The PDK used here is IHP SG13G2 with a modified .lib file: the timing, capacitance and power values were changed, while the .lef, .gds and wire RC files are unchanged. All results below are for the modified .lib, and differ from what the original PDK gives.

===== config.mk =====
export PLATFORM = ihp-sg13g2
export DESIGN_NAME = data_memory_arbiter
export DESIGN_NICKNAME = d
export VERILOG_FILES = /design/src/rtl/data_memory_arbiter_pkg.sv /design/src/rtl/rr_arbiter2.sv /design/src/rtl/data_memory_arbiter.sv
export SDC_FILE = /design/constraint.sdc
export NUM_CORES = 1
export LEC_CHECK = 0
export BUFFER_PORTS_ARGS = -buffer_cell sg13g2_buf_2
export CAP_MARGIN = 20
export CORE_MARGIN = 20
export CORE_UTILIZATION = 53
export CTS_CLUSTER_DIAMETER = 100
export DETAILED_ROUTE_END_ITERATION = 16
export LIB_FILES = /design/modified/sg13g2_stdcell_typ_1p20V_25C.lib
export MAX_ROUTING_LAYER = Metal4
export PLACE_DENSITY_LB_ADDON = 0.25
export SYNTH_ARGS = -nofsm -noshare
export SYNTH_HDL_FRONTEND = slang
export SYNTH_SLANG_ARGS = --single-unit
export TNS_END_PERCENT = 30

===== constraint.sdc =====
create_clock -name clk -period 1.53 [get_ports clk]
set_input_delay 0.153 -clock clk [delete_from_list [all_inputs] [get_ports clk]]
set_output_delay 0.153 -clock clk [all_outputs]
set_load 0.01 [all_outputs]

===== src/rtl/data_memory_arbiter_pkg.sv =====
// Shared types and constants for the data-memory arbiter.
// Imported by the top and by the two-way picker.
package dmem_pkg;

    localparam int ADDR_W = 5;
    localparam int DATA_W = 16;

    typedef enum logic {
        IDLE   = 1'b0,
        ACCESS = 1'b1
    } state_e;

    localparam logic PORT0 = 1'b0;
    localparam logic PORT1 = 1'b1;

endpackage


===== src/rtl/rr_arbiter2.sv =====
// Combinational two-way picker producing a one-hot grant.
// Round-robin against last_served, or strict port-0 priority when FIXED_PRIO=1.
module rr_arbiter2 #(
    parameter bit FIXED_PRIO = 1'b0
) (
    input  logic       req0,
    input  logic       req1,
    input  logic       last_served,
    output logic [1:0] gnt
);
    import dmem_pkg::*;

    always_comb begin
        // NOTE: every output of a combinational block gets a default first so no latch is inferred.
        gnt = 2'b00;
        if (req0 && req1) begin
            if (FIXED_PRIO || (last_served == PORT1)) gnt = 2'b01;
            else                                      gnt = 2'b10;
        end else begin
            gnt = {req1, req0};
        end
    end

endmodule


===== src/rtl/data_memory_arbiter.sv =====
// Two-requester arbiter/sequencer for the single-port data memory.
// Each access takes one IDLE grant cycle plus one ACCESS cycle; ack follows ACCESS.
module data_memory_arbiter #(
    parameter int ADDR_W     = dmem_pkg::ADDR_W,
    parameter int DATA_W     = dmem_pkg::DATA_W,
    parameter bit FIXED_PRIO = 1'b0
) (
    input  logic              clk,
    input  logic              rst_n,
    input  logic              req0,
    input  logic              req1,
    input  logic              we0,
    input  logic              we1,
    input  logic [ADDR_W-1:0] addr0,
    input  logic [ADDR_W-1:0] addr1,
    input  logic [DATA_W-1:0] wdata0,
    input  logic [DATA_W-1:0] wdata1,
    output logic              gnt0,
    output logic              gnt1,
    output logic              ack0,
    output logic              ack1,
    output logic [DATA_W-1:0] rdata0,
    output logic [DATA_W-1:0] rdata1,
    output logic [ADDR_W-1:0] mem_addr,
    output logic [DATA_W-1:0] mem_d_in,
    output logic              mem_wr,
    input  logic [DATA_W-1:0] mem_d_out,
    output logic              busy
);
    import dmem_pkg::*;

    state_e            state_q, state_d;
    logic              last_served_q, last_served_d;
    logic              owner_q, owner_d;
    logic              mem_wr_q, mem_wr_d;
    logic [ADDR_W-1:0] mem_addr_q, mem_addr_d;
    logic [DATA_W-1:0] mem_d_in_q, mem_d_in_d;
    logic              gnt0_q, gnt0_d, gnt1_q, gnt1_d;
    logic              ack0_q, ack0_d, ack1_q, ack1_d;
    logic [DATA_W-1:0] rdata0_q, rdata0_d, rdata1_q, rdata1_d;
    logic [1:0]        pick;

    rr_arbiter2 #(.FIXED_PRIO(FIXED_PRIO)) u_pick (
        .req0        (req0),
        .req1        (req1),
        .last_served (last_served_q),
        .gnt         (pick)
    );

    always_comb begin
        state_d       = state_q;
        last_served_d = last_served_q;
        owner_d       = owner_q;
        mem_addr_d    = mem_addr_q;
        mem_d_in_d    = mem_d_in_q;
        rdata0_d      = rdata0_q;
        rdata1_d      = rdata1_q;
        mem_wr_d      = 1'b0;
        gnt0_d        = 1'b0;
        gnt1_d        = 1'b0;
        ack0_d        = 1'b0;
        ack1_d        = 1'b0;

        unique case (state_q)
            IDLE: begin
                if (pick != 2'b00) begin
                    state_d       = ACCESS;
                    owner_d       = pick[1] ? PORT1 : PORT0;
                    last_served_d = pick[1] ? PORT1 : PORT0;
                    mem_wr_d      = pick[1] ? we1    : we0;
                    mem_addr_d    = pick[1] ? addr1  : addr0;
                    mem_d_in_d    = pick[1] ? wdata1 : wdata0;
                    gnt0_d        = pick[0];
                    gnt1_d        = pick[1];
                end
            end
            ACCESS: begin
                // mem_wr_q still carries the latched we here; it clears on the way out.
                state_d = IDLE;
                if (owner_q == PORT1) begin
                    ack1_d = 1'b1;
                    if (!mem_wr_q) rdata1_d = mem_d_out;
                end else begin
                    ack0_d = 1'b1;
                    if (!mem_wr_q) rdata0_d = mem_d_out;
                end
            end
            default: state_d = IDLE;
        endcase
    end

    // NOTE: sequential state uses non-blocking assignments so every flop samples pre-edge values.
    always_ff @(posedge clk or negedge rst_n) begin
        if (!rst_n) begin
            state_q       <= IDLE;
            last_served_q <= PORT1;
            owner_q       <= PORT0;
            mem_wr_q      <= 1'b0;
            mem_addr_q    <= '0;
            mem_d_in_q    <= '0;
            gnt0_q        <= 1'b0;
            gnt1_q        <= 1'b0;
            ack0_q        <= 1'b0;
            ack1_q        <= 1'b0;
            rdata0_q      <= '0;
            rdata1_q      <= '0;
        end else begin
            state_q       <= state_d;
            last_served_q <= last_served_d;
            owner_q       <= owner_d;
            mem_wr_q      <= mem_wr_d;
            mem_addr_q    <= mem_addr_d;
            mem_d_in_q    <= mem_d_in_d;
            gnt0_q        <= gnt0_d;
            gnt1_q        <= gnt1_d;
            ack0_q        <= ack0_d;
            ack1_q        <= ack1_d;
            rdata0_q      <= rdata0_d;
            rdata1_q      <= rdata1_d;
        end
    end

    assign gnt0     = gnt0_q;
    assign gnt1     = gnt1_q;
    assign ack0     = ack0_q;
    assign ack1     = ack1_q;
    assign rdata0   = rdata0_q;
    assign rdata1   = rdata1_q;
    assign mem_addr = mem_addr_q;
    assign mem_d_in = mem_d_in_q;
    assign mem_wr   = mem_wr_q;
    assign busy     = (state_q == ACCESS);

endmodule


===== ihp-sg13g2_excerpts/config.mk =====
# Excerpt of ihp-sg13g2/config.mk
# A value set with ?= is a default, which the design's own settings replace.
export DONT_USE_CELLS += \
sg13g2_lgcp_1 \
sg13g2_sighold \
sg13g2_slgcp_1 \
sg13g2_dfrbp_2
export MIN_ROUTING_LAYER    ?= Metal2
export MAX_ROUTING_LAYER    ?= Metal5

===== ihp-sg13g2_excerpts/tech.lef =====
# Excerpt of ihp-sg13g2/lef/sg13g2_tech.lef
LAYER Metal2
  TYPE ROUTING ;
  DIRECTION VERTICAL ;
  PITCH 0.48 ;
  WIDTH 0.20 ;
END Metal2
LAYER Metal3
  TYPE ROUTING ;
  DIRECTION HORIZONTAL ;
  PITCH 0.42 ;
  WIDTH 0.20 ;
END Metal3
LAYER Metal4
  TYPE ROUTING ;
  DIRECTION VERTICAL ;
  PITCH 0.48 ;
  WIDTH 0.20 ;
END Metal4
LAYER Metal5
  TYPE ROUTING ;
  DIRECTION HORIZONTAL ;
  PITCH 0.42 ;
  WIDTH 0.20 ;
END Metal5
# Excerpt of ihp-sg13g2/lef/sg13g2_stdcell.lef
SITE CoreSite
  CLASS CORE ;
  SIZE 0.48 BY 3.78 ;
END CoreSite

===== ihp-sg13g2_excerpts/setRC.tcl =====
# Excerpt of ihp-sg13g2/setRC.tcl
# kohm/um and pF/um, for estimates until the routed wires are extracted.
set_layer_rc -layer Metal2 -resistance 2.53519E-03 -capacitance 1.69121E-04
set_layer_rc -layer Metal3 -resistance 1.54329E-03 -capacitance 1.82832E-04
set_layer_rc -layer Metal4 -resistance 6.31424E-04 -capacitance 1.66454E-04
set_layer_rc -layer Metal5 -resistance 6.84051E-04 -capacitance 8.57431E-05
set_wire_rc -signal -resistance 2.07259E-03 -capacitance 1.73072E-04
set_wire_rc -clock -resistance 2.48603E-03 -capacitance 1.44812E-04

===== ihp-sg13g2_excerpts/modified/cells.lib =====
/* Modified .lib (not the original IHP SG13G2 values) */
/* An excerpt, not the whole library; the values are the modified ones that the flow read. Cells:
   for some kinds of gate, the type with the most instances after synthesis (run 1). It also covers
   part of the worst setup path after synthesis (run 1). Some of that path's arcs have their delay
   table, with only the index points near the path's slews and loads. Where several tables fit an
   arc's edges, the slowest sets its delay; tables that set no delay on this path are left out. The
   other tables are samples, cut to their first index points. Other cells, attributes and tables are
   omitted. */
/* /design/modified/sg13g2_stdcell_typ_1p20V_25C.lib (modified) */
library (sg13g2_stdcell_typ_1p20V_25C) {
  delay_model : table_lookup;
  capacitive_load_unit (1,pf);
  leakage_power_unit : "1pW";
  time_unit : "1ns";
  voltage_unit : "1V";
  input_threshold_pct_fall : 50;
  input_threshold_pct_rise : 50;
  nom_voltage : 1.2;
  output_threshold_pct_fall : 50;
  output_threshold_pct_rise : 50;
  slew_lower_threshold_pct_fall : 20;
  slew_lower_threshold_pct_rise : 20;
  slew_upper_threshold_pct_fall : 80;
  slew_upper_threshold_pct_rise : 80;
  power_lut_template (POWER_7x7ds1) {
    variable_1 : input_transition_time;
    variable_2 : total_output_net_capacitance;
  }
  lu_table_template (TIMING_DELAY_7x7ds1) {
    variable_1 : input_net_transition;
    variable_2 : total_output_net_capacitance;
  }
  power_lut_template (passive_POWER_7x1ds1) {
    variable_1 : input_transition_time;
  }
  cell (sg13g2_a221oi_1) {
    area : 14.5152;
    cell_leakage_power : 220.998;
    pin (Y) {
      direction : "output";
      function : "!((A1*A2)+(B1*B2)+C1)";
      timing () {
        related_pin : "A1";
        timing_sense : negative_unate;
        timing_type : combinational;
        cell_rise (TIMING_DELAY_7x7ds1) {
          index_1 ("0.0186, 0.0966, 0.174");
          index_2 ("0.001, 0.0234");
          values ( \
            "0.0683456, 0.196704", \
            "0.0864877, 0.216192", \
            "0.099079, 0.230882" \
          );
        }
      }
      internal_power () {
        related_pin : "C1";
        rise_power (POWER_7x7ds1) {
          index_1 ("0.0186, 0.0966, 0.174");
          index_2 ("0.001, 0.0234");
          values ( \
            "0.00273173, 0.00296077", \
            "0.0026267, 0.00278559", \
            "0.00272537, 0.00278922" \
          );
        }
      }
    }
    pin (A1) {
      direction : "input";
      capacitance : 0.00252157;
    }
    pin (A2) {
      direction : "input";
      capacitance : 0.0025521;
    }
    pin (B1) {
      direction : "input";
      capacitance : 0.00248585;
    }
    pin (B2) {
      direction : "input";
      capacitance : 0.0025675;
    }
    pin (C1) {
      direction : "input";
      capacitance : 0.00242752;
    }
  }
  cell (sg13g2_and2_1) {
    area : 9.072;
    cell_leakage_power : 177.517;
    pin (X) {
      direction : "output";
      function : "(A*B)";
      timing () {
        related_pin : "A";
        timing_sense : positive_unate;
        timing_type : combinational;
        cell_rise (TIMING_DELAY_7x7ds1) {
          index_1 ("0.0186, 0.0966, 0.174");
          index_2 ("0.001, 0.0234");
          values ( \
            "0.053038, 0.108066", \
            "0.0787898, 0.134596", \
            "0.0956888, 0.152156" \
          );
        }
      }
    }
    pin (A) {
      direction : "input";
      capacitance : 0.00320363;
    }
    pin (B) {
      direction : "input";
      capacitance : 0.00319551;
    }
  }
  cell (sg13g2_buf_16) {
    area : 45.36;
    pin (X) {
      direction : "output";
      function : "A";
      timing () {
        related_pin : "A";
        timing_sense : positive_unate;
        timing_type : combinational;
        cell_rise (TIMING_DELAY_7x7ds1) {
          index_1 ("0.0186, 0.0966");
          index_2 ("0.001, 0.3744");
          values ( \
            "0.0542905, 0.126044", \
            "0.0908017, 0.163713" \
          );
        }
      }
    }
    pin (A) {
      direction : "input";
      capacitance : 0.0187549;
    }
  }
  cell (sg13g2_buf_2) {
    area : 9.072;
    cell_leakage_power : 381.245;
    pin (X) {
      direction : "output";
      function : "A";
    }
    pin (A) {
      direction : "input";
      capacitance : 0.00288119;
    }
  }
  cell (sg13g2_buf_8) {
    area : 23.5872;
    pin (X) {
      direction : "output";
      function : "A";
      timing () {
        related_pin : "A";
        timing_sense : positive_unate;
        timing_type : combinational;
        cell_rise (TIMING_DELAY_7x7ds1) {
          index_1 ("0.0186, 0.0966");
          index_2 ("0.001, 0.1872");
          values ( \
            "0.0541943, 0.12485", \
            "0.0908681, 0.162664" \
          );
        }
      }
    }
    pin (A) {
      direction : "input";
      capacitance : 0.00942236;
    }
  }
  cell (sg13g2_dfrbpq_1) {
    area : 48.9888;
    cell_leakage_power : 597.304;
    pin (Q) {
      direction : "output";
      function : "IQ";
      timing () {
        related_pin : "CLK";
        timing_sense : non_unate;
        timing_type : rising_edge;
        cell_rise (TIMING_DELAY_7x7ds1) {
          index_1 ("0.0186, 0.0966");
          index_2 ("0.0234, 0.039");
          values ( \
            "0.132934, 0.158923", \
            "0.155821, 0.18188" \
          );
        }
      }
    }
    pin (CLK) {
      direction : "input";
      capacitance : 0.00321283;
      internal_power () {
        rise_power (passive_POWER_7x1ds1) {
          index_1 ("0.0186, 0.0966, 0.174");
          values ( \
            "0.010384, 0.0100209, 0.0100457" \
          );
        }
      }
    }
    pin (D) {
      direction : "input";
      capacitance : 0.00164676;
    }
    pin (RESET_B) {
      direction : "input";
      capacitance : 0.00590053;
    }
    ff (IQ,IQN) {
      clear : "RESET_B'";
      clocked_on : "CLK";
      next_state : "D";
    }
  }
  cell (sg13g2_inv_1) {
    area : 5.4432;
    cell_leakage_power : 85.0543;
    pin (Y) {
      direction : "output";
      function : "!(A)";
    }
    pin (A) {
      direction : "input";
      capacitance : 0.00243733;
    }
  }
  cell (sg13g2_inv_4) {
    area : 10.8864;
    pin (Y) {
      direction : "output";
      function : "!(A)";
      timing () {
        related_pin : "A";
        timing_sense : negative_unate;
        timing_type : combinational;
        cell_fall (TIMING_DELAY_7x7ds1) {
          index_1 ("0.0186, 0.0966");
          index_2 ("0.001, 0.0936");
          values ( \
            "0.0131743, 0.0584126", \
            "0.025904, 0.0953184" \
          );
        }
      }
    }
    pin (A) {
      direction : "input";
      capacitance : 0.00953793;
    }
  }
  cell (sg13g2_mux2_1) {
    area : 18.144;
    cell_leakage_power : 261.119;
    pin (X) {
      direction : "output";
      function : "(!S*A0)+(S*A1)";
      timing () {
        related_pin : "S";
        timing_sense : negative_unate;
        timing_type : combinational;
        when : "(A0 * !A1)";
        cell_fall (TIMING_DELAY_7x7ds1) {
          index_1 ("0.0186, 0.0966");
          index_2 ("0.001, 0.0234");
          values ( \
            "0.128905, 0.190356", \
            "0.159953, 0.221337" \
          );
        }
      }
      internal_power () {
        related_pin : "S";
        rise_power (POWER_7x7ds1) {
          index_1 ("0.0186, 0.0966, 0.174");
          index_2 ("0.001, 0.0234, 0.039");
          values ( \
            "0.00544606, 0.00567442, 0.00569092", \
            "0.00539126, 0.00560804, 0.00564308", \
            "0.00537254, 0.00554684, 0.0055838" \
          );
        }
      }
    }
    pin (A0) {
      direction : "input";
      capacitance : 0.00311422;
    }
    pin (A1) {
      direction : "input";
      capacitance : 0.00323076;
    }
    pin (S) {
      direction : "input";
      capacitance : 0.00565635;
    }
  }
  cell (sg13g2_nand2b_1) {
    area : 9.072;
    cell_leakage_power : 232.799;
    pin (Y) {
      direction : "output";
      function : "!(!A_N*B)";
      timing () {
        related_pin : "A_N";
        timing_sense : positive_unate;
        timing_type : combinational;
        cell_rise (TIMING_DELAY_7x7ds1) {
          index_1 ("0.0186, 0.0966, 0.174");
          index_2 ("0.001, 0.0234");
          values ( \
            "0.0302121, 0.0681865", \
            "0.0495558, 0.0878613", \
            "0.0617555, 0.100411" \
          );
        }
      }
    }
    pin (A_N) {
      direction : "input";
      capacitance : 0.00291483;
    }
    pin (B) {
      direction : "input";
      capacitance : 0.00393298;
    }
  }
  cell (sg13g2_nor2_1) {
    area : 7.2576;
    cell_leakage_power : 91.2159;
    pin (Y) {
      direction : "output";
      function : "!(A+B)";
    }
    pin (A) {
      direction : "input";
      capacitance : 0.0026758;
    }
    pin (B) {
      direction : "input";
      capacitance : 0.00256877;
    }
  }
  cell (sg13g2_nor3_2) {
    area : 16.3296;
    pin (Y) {
      direction : "output";
      function : "!(A+B+C)";
      timing () {
        related_pin : "A";
        timing_sense : negative_unate;
        timing_type : combinational;
        cell_rise (TIMING_DELAY_7x7ds1) {
          index_1 ("0.0186, 0.0966, 0.174");
          index_2 ("0.001, 0.0468");
          values ( \
            "0.0558563, 0.21961", \
            "0.0759123, 0.241497", \
            "0.08782, 0.258886" \
          );
        }
      }
    }
    pin (A) {
      direction : "input";
      capacitance : 0.00506853;
    }
    pin (B) {
      direction : "input";
      capacitance : 0.00506158;
    }
    pin (C) {
      direction : "input";
      capacitance : 0.00490323;
    }
  }
  cell (sg13g2_o21ai_1) {
    area : 9.072;
    cell_leakage_power : 143.103;
    pin (Y) {
      direction : "output";
      function : "!((A1+A2)*B1)";
      timing () {
        related_pin : "A1";
        timing_sense : negative_unate;
        timing_type : combinational;
        cell_rise (TIMING_DELAY_7x7ds1) {
          index_1 ("0.0186, 0.0966");
          index_2 ("0.001, 0.0234, 0.039");
          values ( \
            "0.0487943, 0.163248, 0.241618", \
            "0.0696043, 0.186903, 0.265481" \
          );
        }
      }
    }
    pin (A1) {
      direction : "input";
      capacitance : 0.00306811;
    }
    pin (A2) {
      direction : "input";
      capacitance : 0.00303995;
    }
    pin (B1) {
      direction : "input";
      capacitance : 0.00292076;
    }
  }
}

Results with the modified .lib:
Word-level counts from Yosys, hierarchy flattened
Cells that the tools add are included.
{"block": "classes", "mux": 18, "bitwise": 3, "n_reduce_logical": 5}
{"cell": "16-bit 2-to-1 mux", "n": 1}
{"cell": "1-bit 2-to-1 mux", "n": 13}
{"cell": "3-bit AND reduction", "n": 2}
{"cell": "5-bit 2-to-1 mux", "n": 1}
{"cell": "2-bit 2-to-1 mux", "n": 2}
{"cell": "1-bit NOT", "n": 3}
{"cell": "1-bit one-hot mux with 2 select lines", "n": 1}
{"cell": "2-bit AND reduction", "n": 1}
{"cell": "2-bit nonzero test", "n": 1}
{"cell": "1-bit logical AND", "n": 1}
{"block": "word_totals", "regBits": 61, "inputBits": 64, "output_inout_bits": 59, "word_cells": 38}

Depth between registers and ports, before layout
Gate-level depths: netlist (run 1).
{"block": "logic_depth", "ltp_word": 5, "mapped_depth": 5, "ltp_nobuf": 3}

By module
From an unflattened synthesis (run 1), not the netlist that was laid out.
{"block": "unflattened", "hier_cells": 212, "area_unflattened_um2": 4753.9}
{"mod": "data_memory_arbiter", "instances": 1, "cells_each": 208, "area_per_inst_um2": 4721.3, "seq_area_each_um2": 2988.3}
{"mod": "rr_arbiter2", "instances": 1, "cells_each": 4, "area_per_inst_um2": 32.7, "seq_area_each_um2": 0.0}

Worst setup path before layout (run 1)
OpenSTA, ideal clock, no wires.
{"block": "synth_timing", "kind": "register -> register", "from": "register state_q (netlist: busy)", "to": "register rdata0_q[0] (netlist: rdata0[0])", "setup_time_ps": 73, "arrival_time_ps": 589, "required_ps": 1457, "setup_slack_ps": 868, "stages_incl_launch_ff": 6, "n_path_buf": 2, "period_less_slack_ps": 662, "path_cell_list": "dfrbpq_1 > inv_4 > nor3_2 > buf_8 > buf_16 > mux2_1"}
{"block": "synth_between", "elab_chain_cells": 1}
{"element": "start: declaration", "line": "data_memory_arbiter.sv:32", "text": "state_e state_q, state_d;"}
{"element": "start signal: assignment", "line": "data_memory_arbiter.sv:108", "text": "state_q <= state_d;"}
{"element": "3-bit AND reduction (no source line)"}
{"element": "end signal: assignment", "line": "data_memory_arbiter.sv:118", "text": "rdata0_q <= rdata0_d;"}
{"element": "end: declaration", "line": "data_memory_arbiter.sv:40", "text": "logic [DATA_W-1:0] rdata0_q, rdata0_d, rdata1_q, rdata1_d;"}
Every way passes these cells.
A chain may end at the register's enable or synchronous reset.

Worst setup path in the final report (run 1)
{"block": "layout_timing", "from": "input port req0", "to": "register mem_wr_q (netlist: mem_wr)"}
{"block": "layout_between", "elab_chain_cells": 5, "word_cells_on_any_way": 6, "cone_classes": "mux: 4; reduce/logical: 2"}
{"element": "start: declaration", "line": "data_memory_arbiter.sv:10", "text": "input logic req0,"}
{"element": "1-bit logical AND", "line": "rr_arbiter2.sv:16", "text": "if (req0 && req1) begin"}
{"element": "2-bit 2-to-1 mux *", "line": "rr_arbiter2.sv:16"}
{"element": "1-bit 2-to-1 mux / 2-bit nonzero test (equally long branches)", "line": "data_memory_arbiter.sv:70, data_memory_arbiter.sv:66"}
{"element": "1-bit 2-to-1 mux *", "line": "data_memory_arbiter.sv:66", "text": "if (pick != 2'b00) begin"}
{"element": "1-bit 2-to-1 mux *", "line": "data_memory_arbiter.sv:64", "text": "unique case (state_q)"}
{"element": "named net mem_wr_d", "line": "data_memory_arbiter.sv:35", "text": "logic mem_wr_q, mem_wr_d;"}
{"element": "end signal: assignment", "line": "data_memory_arbiter.sv:111", "text": "mem_wr_q <= mem_wr_d;"}
{"element": "end: declaration", "line": "data_memory_arbiter.sv:35"}
Mark *: on every way through the listed nets, which the timed path passes. The rest lies on a longest branch.

Cells and area after synthesis (run 1), for the excerpt's cell types
{"cell_type": "dfrbpq_1", "n": 61, "total_area_um2": 2988.3}
{"cell_type": "mux2_1", "n": 32, "total_area_um2": 580.6}
{"cell_type": "o21ai_1", "n": 26, "total_area_um2": 235.9}
{"cell_type": "inv_1", "n": 25, "total_area_um2": 136.1}
{"cell_type": "a221oi_1", "n": 21, "total_area_um2": 304.8}
{"cell_type": "and2_1", "n": 21, "total_area_um2": 190.5}
{"cell_type": "buf_2", "n": 9, "total_area_um2": 81.6}
{"cell_type": "buf_8", "n": 2, "total_area_um2": 47.2}
{"cell_type": "nand2b_1", "n": 2, "total_area_um2": 18.1}
{"cell_type": "nor2_1", "n": 2, "total_area_um2": 14.5}
{"cell_type": "buf_16", "n": 1, "total_area_um2": 45.4}
{"cell_type": "nor3_2", "n": 1, "total_area_um2": 16.3}
{"cell_type": "inv_4", "n": 1, "total_area_um2": 10.9}
{"cell_type": "other types (8)", "n": 37, "total_area_um2": 373.0}
{"cell_type": "all cells", "n": 241, "total_area_um2": 5043.2}

Worst setup path after synthesis (run 1), arc by arc
OpenSTA, ideal clock, no wires.
{"block": "synth_launch", "kind": "register -> register", "launch_clock_arrival_ns": 0.0000}
{"cell_type": "dfrbpq_1", "arc": "CLK->Q", "edge_in_out": "rise->rise", "in_slew_ns": 0.0000, "fanout": 8, "load_pF": 0.0374, "cell_delay_ns": 0.1508}
{"cell_type": "inv_4", "arc": "A->Y", "edge_in_out": "rise->fall", "in_slew_ns": 0.0955, "fanout": 5, "load_pF": 0.0171, "cell_delay_ns": 0.0377}
{"cell_type": "nor3_2", "arc": "A->Y", "edge_in_out": "fall->rise", "in_slew_ns": 0.0259, "fanout": 1, "load_pF": 0.0096, "cell_delay_ns": 0.0884}
{"cell_type": "buf_8", "arc": "A->X", "edge_in_out": "rise->rise", "in_slew_ns": 0.0784, "fanout": 7, "load_pF": 0.0533, "cell_delay_ns": 0.1024}
{"cell_type": "buf_16", "arc": "A->X", "edge_in_out": "rise->rise", "in_slew_ns": 0.0407, "fanout": 10, "load_pF": 0.0571, "cell_delay_ns": 0.0754}
{"cell_type": "mux2_1", "arc": "S->X", "edge_in_out": "rise->fall", "in_slew_ns": 0.0282, "fanout": 1, "load_pF": 0.0017, "cell_delay_ns": 0.1345}
{"block": "synth_capture", "arrival_time_ns": 0.5893, "required_ns": 1.4574, "setup_slack_ns": 0.8680}

Results with the modified .lib:
==> results of run 1 <==
-- placed cells by master (no fill, tap or decap), drive strengths merged --
| cell type | synthesis | final |
|---|---|---|
| buf | 21 | 179 |
| dfrbpq | 61 | 61 |
| dlygate4sd3 | 0 | 41 |
| mux2 | 32 | 32 |
| inv | 27 | 27 |
| o21ai | 26 | 26 |
| and2 | 21 | 21 |
| a221oi | 21 | 21 |
| a22oi | 21 | 21 |
| nand2b | 2 | 2 |
| nand3 | 2 | 2 |
| a21oi | 2 | 2 |
| nor2 | 2 | 2 |
| nor2b | 1 | 1 |
| nor3 | 1 | 1 |
| nand3b | 1 | 1 |
-- worst register-to-register path: cells and delay by family, from the launching register on --
family / cells / stage delay [ns]
AOI/OAI and AO/OA: 2 / 0.11
buffers and inverters: 2 / 0.56
DFF: 1 / 0.13
and+or+nand+nor: 1 / 0.12
-- registers in the layout, summed over array words and instances, names as in the netlist --
register       flops
last_served_q      1
mem_addr           5
ack1               1
gnt0               1
mem_d_in          16
rdata0            16
busy               1
ack0               1
mem_wr             1
owner_q            1
rdata1            16
gnt1               1
-- final timing paths --
check	cells after the start	end
min in group asynchronous	2	mem_d_in[2]
max reg2reg	5	mem_wr
max	7	mem_wr
min reg2reg	1	ack0
max in group asynchronous	4	rdata0[10]
min	4	mem_d_in[5]
-- cell type report --
class                      instances  area (um^2)
sequential                        61         2990
timing repair buffer             200         2050
fill                             320         1910
inverter                          27          154
clock buffer                      20          419
multi-input combinational        132         1650
-- timing repair --
action                                 CTS  global route
endpoints found under the hold margin   50             5
resized for setup                        0             0
hold buffers                            38             3
-- per-layer routing --
layer	wire (um)	track usage	share of wire
Metal5	0	-	0
Metal3	5610	0.137	0.45
Metal4	292	0.000245	0.023
Metal2	6550	0.229	0.53
-- power breakdown --
group	switching (mW)	internal [mW]
Clock	0.482	0.569
Sequential	0.208	2.73
Combinational	0.588	0.476
Total	1.28	3.78
-- cells by family (layout without fill, tap and decap cells) --
kind of cell	after synthesis	in the layout	synth area share
AOI/OAI and AO/OA	70	70	0.156
DFF	61	61	0.593
buffers and inverters	48	247	0.0809
muxes	32	32	0.115
and+or+nand+nor	30	30	0.0554
-- per-stage QoR --
step	std cells	hold slack (ns)	worst slack [ns]	cell area, um^2	utilization
floorplan	241	0.157	0.868	5040	-
detailed placement	379	0.167	0.614	6170	0.673
global placement	379	0.166	0.654	6170	0.673
CTS	437	0.00301	0.413	7210	0.787
global route	440	0.0265	0.316	7260	0.792
finish	440	0.0404	0.354	7260	0.792
==> impl_metrics.ini, run 1 <==
[route]
detail-route-antenna-nets = 0
drt-initial-drc-count = 115
wl_per_cell_um = 28.3
routed_via_density = 5.75
finalWirelength_um = 12500
vias = 2532
drc = 0
drt_pass1_iterations = 4

[die]
ios = 123
die_x_um = 138
dieHeight_um = 138
nWellTaps = 0
coreArea_um2 = 9160
rows = 25
start_util = 0.550
die_area_um2 = 18900

[critical_path]
cp-start-kind = primary input
rrSetupSlack_ns = 0.53
crit_path_end_kind = flip-flop
cp_top_family = buffers and inverters
cp_data_required_time_ns = 1.78
cp_num_buf_inv = 4
critical_path_class = in -> reg
critPathLaunch = req0
crit_chain = dlygate4sd3_1 > buf_2 > nor2b_1 > buf_1 > o21ai_1 > a21oi_1 > dlygate4sd3_1
worstPathMaxFanout = 7
cp_slowest_cell = dlygate4sd3_1
reg2reg_from = last_served_q
crit_arrival_ns = 1.43
cpPeakStageDelay_ns = 0.36
cpMostUsedCell = dlygate4sd3_1

[cts]
worstSkewPairLatency_ns = 0.33
root_buffer = buf_4
path_clk_slew_ns = 0.03
cts_tree = done
htreeDepth = 4
clock-sinks = 61
cts_setup_buffers = 0
clockBufferDepth = 2
cts_made_buffers = 17

[timing]
period_minus_slack_ns = 1.18
hold_violations = 0
clock-skew-final_ns = 0.00354
drv_fanout = 1
tightest_slew_ns = 0.264
timing.final.crit_share = 0.769
slew_violations = 0
setup_tns_ns = 0
max_freq_mhz = 850
finalSetupViolCount = 0
relSlewSlack = 0.895
rsz0062_at_grt = no

[logic_synthesis]
syn_nets = 305
synth.distinct_cells = 21
synth_warnings = 1
yosysSeqAreaShare = 0.593
synth_cells = 241
synth_seq_cells = 61
yosysMostFrequentCell = dfrbpq_1
synth_top_cell_by_area = dfrbpq_1
avgSynthCellArea_um2 = 20.9
synth_area_leaders = dfrbpq_1 (59%), mux2_1 (12%), a221oi_1 (6.0%), o21ai_1 (4.7%), a22oi_1 (4.5%)
yosys.area.top_type_share = 0.593
syn_area_um2 = 5040
ys.flop_type = dfrbpq_1
synthTopCellsByCount = dfrbpq_1 (61), mux2_1 (32), o21ai_1 (26), inv_1 (25)

[finish]
num-nets-final = 503
drive_above_1_share = 0.334
diodes = 0
area_growth_pct = 43.9

[grt]
grt_max_degree = 17
antenna_found_initial = 0
first_global_vias = 2612
grt_pass1_wl_um = 18500
grt_usage = 0.124
overflow = 0

[power_and_ir_drop]
power_density_nw_per_um2 = 697
ir_drop_uv = 5220
leakage_nw = 335
total_power_mw = 5.06

[min_path]
holdCritStartpoint = wdata1[5]
hold_class = in -> reg

[placed_design]
dpl.hpwl_um = 9070
place_congestion = 0.717
port_buffers = 122

[job]
cap_violations = 0

[status]
status = complete, but fails checks
violations = fanout limit
(Power assumes the default switching activity.)
==> run 2: changes to the inputs <==
--- a/config.mk
+++ b/config.mk
@@ -8,7 +8,7 @@
 export BUFFER_PORTS_ARGS = -buffer_cell sg13g2_buf_2
 export CAP_MARGIN = 20
 export CORE_MARGIN = 20
-export CORE_UTILIZATION = 53
+export CORE_UTILIZATION = 49
 export CTS_CLUSTER_DIAMETER = 100
 export DETAILED_ROUTE_END_ITERATION = 16
 export LIB_FILES = /design/modified/sg13g2_stdcell_typ_1p20V_25C.lib
==> constraint.sdc (replaced) <==
create_clock -name clk -period 1.1 [get_ports clk]
set_input_delay 0.11 -clock clk [delete_from_list [all_inputs] [get_ports clk]]
set_output_delay 0.11 -clock clk [all_outputs]
set_load 0.01 [all_outputs]
Results with the modified .lib:
==> run 2 against run 1 <==
Net effect:
- the flow still finishes with violations (fanout limit)
- cell area increased by 4.4%
- non-clock buffer count increased by 19
- routed wire length increased by 4.6%
- cell count increased by 4.3%
- sequential cell count unchanged
- global-route usage increased by 0.12 points
- largest power group unchanged
==> impl_metrics.ini, run 2 (synthesis results as in run 1) <==
[status]
status = complete, but fails checks
violations = fanout limit

[die]
nWellTaps = 0
coreArea_um2 = 9950
ios = 123
die_x_um = 141
die_area_um2 = 20000
rows = 26
dieHeight_um = 141
start_util = 0.507

[route]
drc = 0
drt_pass1_iterations = 6
detail-route-antenna-nets = 0
vias = 2659
routed_via_density = 5.79
wl_metal3_um = 5830
drt-initial-drc-count = 198
highest_layer = Metal4
metal2_length_um = 6660
finalWirelength_um = 13000
wl_per_cell_um = 28.4
route.metal4.wl_um = 539

[grt]
first_global_vias = 2753
grt_max_degree = 17
grt_pass1_wl_um = 19200
overflow = 0
grt_usage = 0.125
antenna_found_initial = 0

[cts]
clockBufferDepth = 2
cts_tree = done
cts_made_buffers = 17
path_clk_slew_ns = 0.03
cts_setup_buffers = 0
root_buffer = buf_4
clock-sinks = 61
htreeDepth = 4
worstSkewPairLatency_ns = 0.33

[critical_path]
crit_arrival_ns = 1.29
reg2reg_from = busy
worstPathMaxFanout = 8
rr_endpoint = mem_d_in[14]
rrSetupSlack_ns = 0.07
cpPeakStageDelay_ns = 0.37
cp-start-kind = flip-flop
cp_slowest_cell = dlygate4sd3_1
critical_path_class = reg -> reg
crit_chain = inv_4 > o21ai_1 > buf_2 > a22oi_1 > dlygate4sd3_1
r2r_cells = 5
cp_data_required_time_ns = 1.36
crit_path_end_kind = flip-flop

[timing]
tightest_slew_ns = 0.323
rsz0062_at_grt = no
hold_violations = 0
setup_tns_ns = 0
finalSetupViolCount = 0
clock-skew-final_ns = 0.00263
max_freq_mhz = 967
timing.final.crit_share = 0.940
drv_fanout = 1
relSlewSlack = 0.871
slew_violations = 0
setup_ws_ns = 0.0657
period_minus_slack_ns = 1.03

[finish]
num-nets-final = 522
final_common_cell = buf_2
drive_above_1_share = 0.340
stdcell_count = 459
final_cell_mix = buf_2 (134), dfrbpq_1 (61), dlygate4sd3_1 (57)
area_growth_pct = 50.2
final_util = 0.761
diodes = 0

[power_and_ir_drop]
leakage_nw = 402
total_power_mw = 7.14
power_density_nw_per_um2 = 943
ir_drop_uv = 6980

[placed_design]
dp.cells = 382
preCtsSetupSlack_ns = 0.243
dpl.hpwl_um = 9410
port_buffers = 122
place_congestion = 0.707

[min_path]
hold_depth = 4
hold_class = in -> reg
holdCritStartpoint = wdata1[9]
hold_path_end = mem_d_in[9]

[job]
cap_violations = 0
-- run 2: critical path, delay by kind of cell, from the launching register on --
kind / cells / cell delay, ns
compound gates: 2 / 0.19
buf+inv: 3 / 0.61
flops: 1 / 0.17
-- run 2: layout make-up --
class                   count  area [um^2]
flip-flops and latches     61         2990
inverters                  27          154
fillers                   376         2380
repair buffers            219         2370
clock buffers              20          419
multi-input cells         132         1650
-- run 2: worst max path at each step --
stage	start	end	slack (ns)	cells past startpoint
after floorplan	busy	rdata0[0]	0.44	5
after global placement	req1	mem_d_in[7]	0.25	4
after detailed placement	req1	mem_d_in[5]	0.24	4
after CTS	last_served_q	mem_d_in[4]	0.02	6
after global routing	busy	mem_d_in[13]	0.007	5
final	busy	mem_d_in[14]	0.07	5
-- run 2: metal layers --
layer,GRT usage,vias up
Metal4,0.000947,0
Metal2,0.232,1212
Metal3,0.137,94
Metal1,-,1353
Metal5,-,-
-- run 2: report_power, final --
group	internal (mW)	total [mW]	switching [mW]
clock network	0.791	1.46	0.673
registers	3.80	4.11	0.306
logic	0.734	1.57	0.837
total	5.33	7.14	1.82
-- run 2: through the flow --
step / hold slack [ns] / area (um^2)
after global placement: 0.168 / 6220
after CTS: 0.00165 / 7520
after floorplan: 0.157 / 5040
after detailed placement: 0.171 / 6220
after global routing: 0.00991 / 7580
final: 0.0145 / 7580
-- run 2: repair_timing --
action                                 CTS  global route
setup endpoints to repair                0             5
endpoints found under the hold margin   59             3
hold buffers                            54             3
gates resized for setup                  0             4
==> run 3: changes to the inputs <==
--- a/config.mk
+++ b/config.mk
@@ -11,6 +11,7 @@
 export CORE_UTILIZATION = 49
 export CTS_CLUSTER_DIAMETER = 100
 export DETAILED_ROUTE_END_ITERATION = 16
+export GPL_TIMING_DRIVEN = 0
 export LIB_FILES = /design/modified/sg13g2_stdcell_typ_1p20V_25C.lib
 export MAX_ROUTING_LAYER = Metal4
 export PLACE_DENSITY_LB_ADDON = 0.25
Results with the modified .lib:
==> run 3 against run 2 <==
Net effect:
- the flow still finishes with violations (fanout limit)
- combinational power rose by 9.6%
- sequential power barely moved
- worst hold slack better by 0.11 ns
- sequential cell count unchanged
- total power up 2.0%
- count of clock-buffer cells in the layout unchanged
- core utilization increased by 2.2 points
- highest routed layer unchanged
==> impl_metrics.ini, run 3 (synthesis results as in run 1) <==
[route]
drt-initial-drc-count = 230
metal2_length_um = 7510
drt_pass1_iterations = 4
drc = 0
wl_per_cell_um = 30.0
finalWirelength_um = 14100
wl_metal3_um = 6010
detail-route-antenna-nets = 0
routed_via_density = 5.85
vias = 2763
route.metal4.wl_um = 627

[timing]
max_freq_mhz = 958
clock-skew-final_ns = 0.00409
setup_ws_ns = 0.0562
drv_fanout = 1
rsz0062_at_grt = yes
relSlewSlack = 0.895
hold_violations = 0
period_minus_slack_ns = 1.04
hold_ws_ns = 0.121
finalSetupViolCount = 0
tightest_slew_ns = 0.262
slew_violations = 0
timing.final.crit_share = 0.949

[power_and_ir_drop]
power_density_nw_per_um2 = 935
total_power_mw = 7.29
ir_drop_uv = 9170
leakage_nw = 388

[placed_design]
preCtsSetupSlack_ns = 0.113
dp.cells = 390
dpl.hpwl_um = 9820
post_dp_cell_area_um2 = 6340
place_congestion = 0.715
port_buffers = 121

[cts]
cts_tree = done
path_clk_slew_ns = 0.03
clock-sinks = 61
clockBufferDepth = 2
cts_made_buffers = 17
worstSkewPairLatency_ns = 0.33
htreeDepth = 4
root_buffer = buf_4

[grt]
overflow = 0
grt_usage = 0.136
antenna_found_initial = 0
grt_max_degree = 17
first_global_vias = 2924
grt_pass1_wl_um = 21200

[die]
dieHeight_um = 141
coreArea_um2 = 9950
die_area_um2 = 20000
start_util = 0.507
rows = 26
ios = 123
die_x_um = 141
nWellTaps = 0

[critical_path]
cp_data_required_time_ns = 1.36
worstPathMaxFanout = 8
critical_path_class = reg -> reg
rr_endpoint = mem_d_in[6]
crit_path_end_kind = flip-flop
r2r_cells = 6
rrSetupSlack_ns = 0.06
cp-start-kind = flip-flop
reg2reg_from = last_served_q
crit_arrival_ns = 1.30

[finish]
final_common_cell = buf_2
final_cell_mix = buf_2 (139), dlygate4sd3_1 (61), dfrbpq_1 (60)
diodes = 0
stdcell_area_um2 = 7790
drive_above_1_share = 0.354
num-nets-final = 535
area_growth_pct = 54.5
stdcell_count = 472

[status]
violations = fanout limit
status = complete, but fails checks

[min_path]
hold_class = in -> async

[job]
cap_violations = 0
run 3: worst max path at each step:
| stage | startpoint | end | depth (start not counted) |
|---|---|---|---|
| after global placement | rst_n | rdata1[13] | 1 |
| after CTS | busy | mem_d_in[10] | 6 |
| final | last_served_q | mem_d_in[6] | 6 |
| after global routing | last_served_q | mem_addr[4] | 6 |
| after detailed placement | busy | rdata0[7] | 6 |
| after floorplan | busy | rdata0[0] | 5 |
run 3: final cells by class:
cell class	instances	area [um^2]
plain buffers	21	256
inverters	27	154
flip-flops and latches	61	2990
multi-input cells	132	1650
fillers	364	2160
clock buffers	20	419
repair buffers	211	2320
run 3: metrics by stage:
| stage | TNS, ns | util |
|---|---|---|
| floorplan | 0 | - |
| finish | 0 | 0.783 |
| detailed placement | 0 | 0.637 |
| global route | -0.000942 | 0.783 |
| CTS | 0 | 0.780 |
| global placement | 0 | 0.617 |
run 3: timing repair:
| item | CTS | global route |
|---|---|---|
| resized for setup | 0 | 10 |
| hold buffers | 61 | 0 |
| setup buffers | 0 | 1 |
| setup endpoints to repair | 0 | 18 |
| hold endpoints to repair | 57 | 0 |
run 3: critical path, cell delays in order (launching register included):
cell,delay (ns)
dfrbpq_1,0.13
nand2b_1,0.09
buf_2,0.11
buf_4,0.10
a221oi_1,0.10
a22oi_1,0.06
dlygate4sd3_1,0.38
run 3: where the power goes:
part	switching, mW	internal (mW)	total, mW
logic	0.897	0.826	1.72
registers	0.293	3.80	4.09
clock network	0.679	0.792	1.47
total	1.87	5.42	7.29
run 3: routing by layer:
metal,share of wire,up-vias,global-route usage
Metal3,0.42,116,0.145
Metal4,0.044,0,0.00568
Metal5,0,-,-
Metal1,-,1374,-
Metal2,0.53,1273,0.253
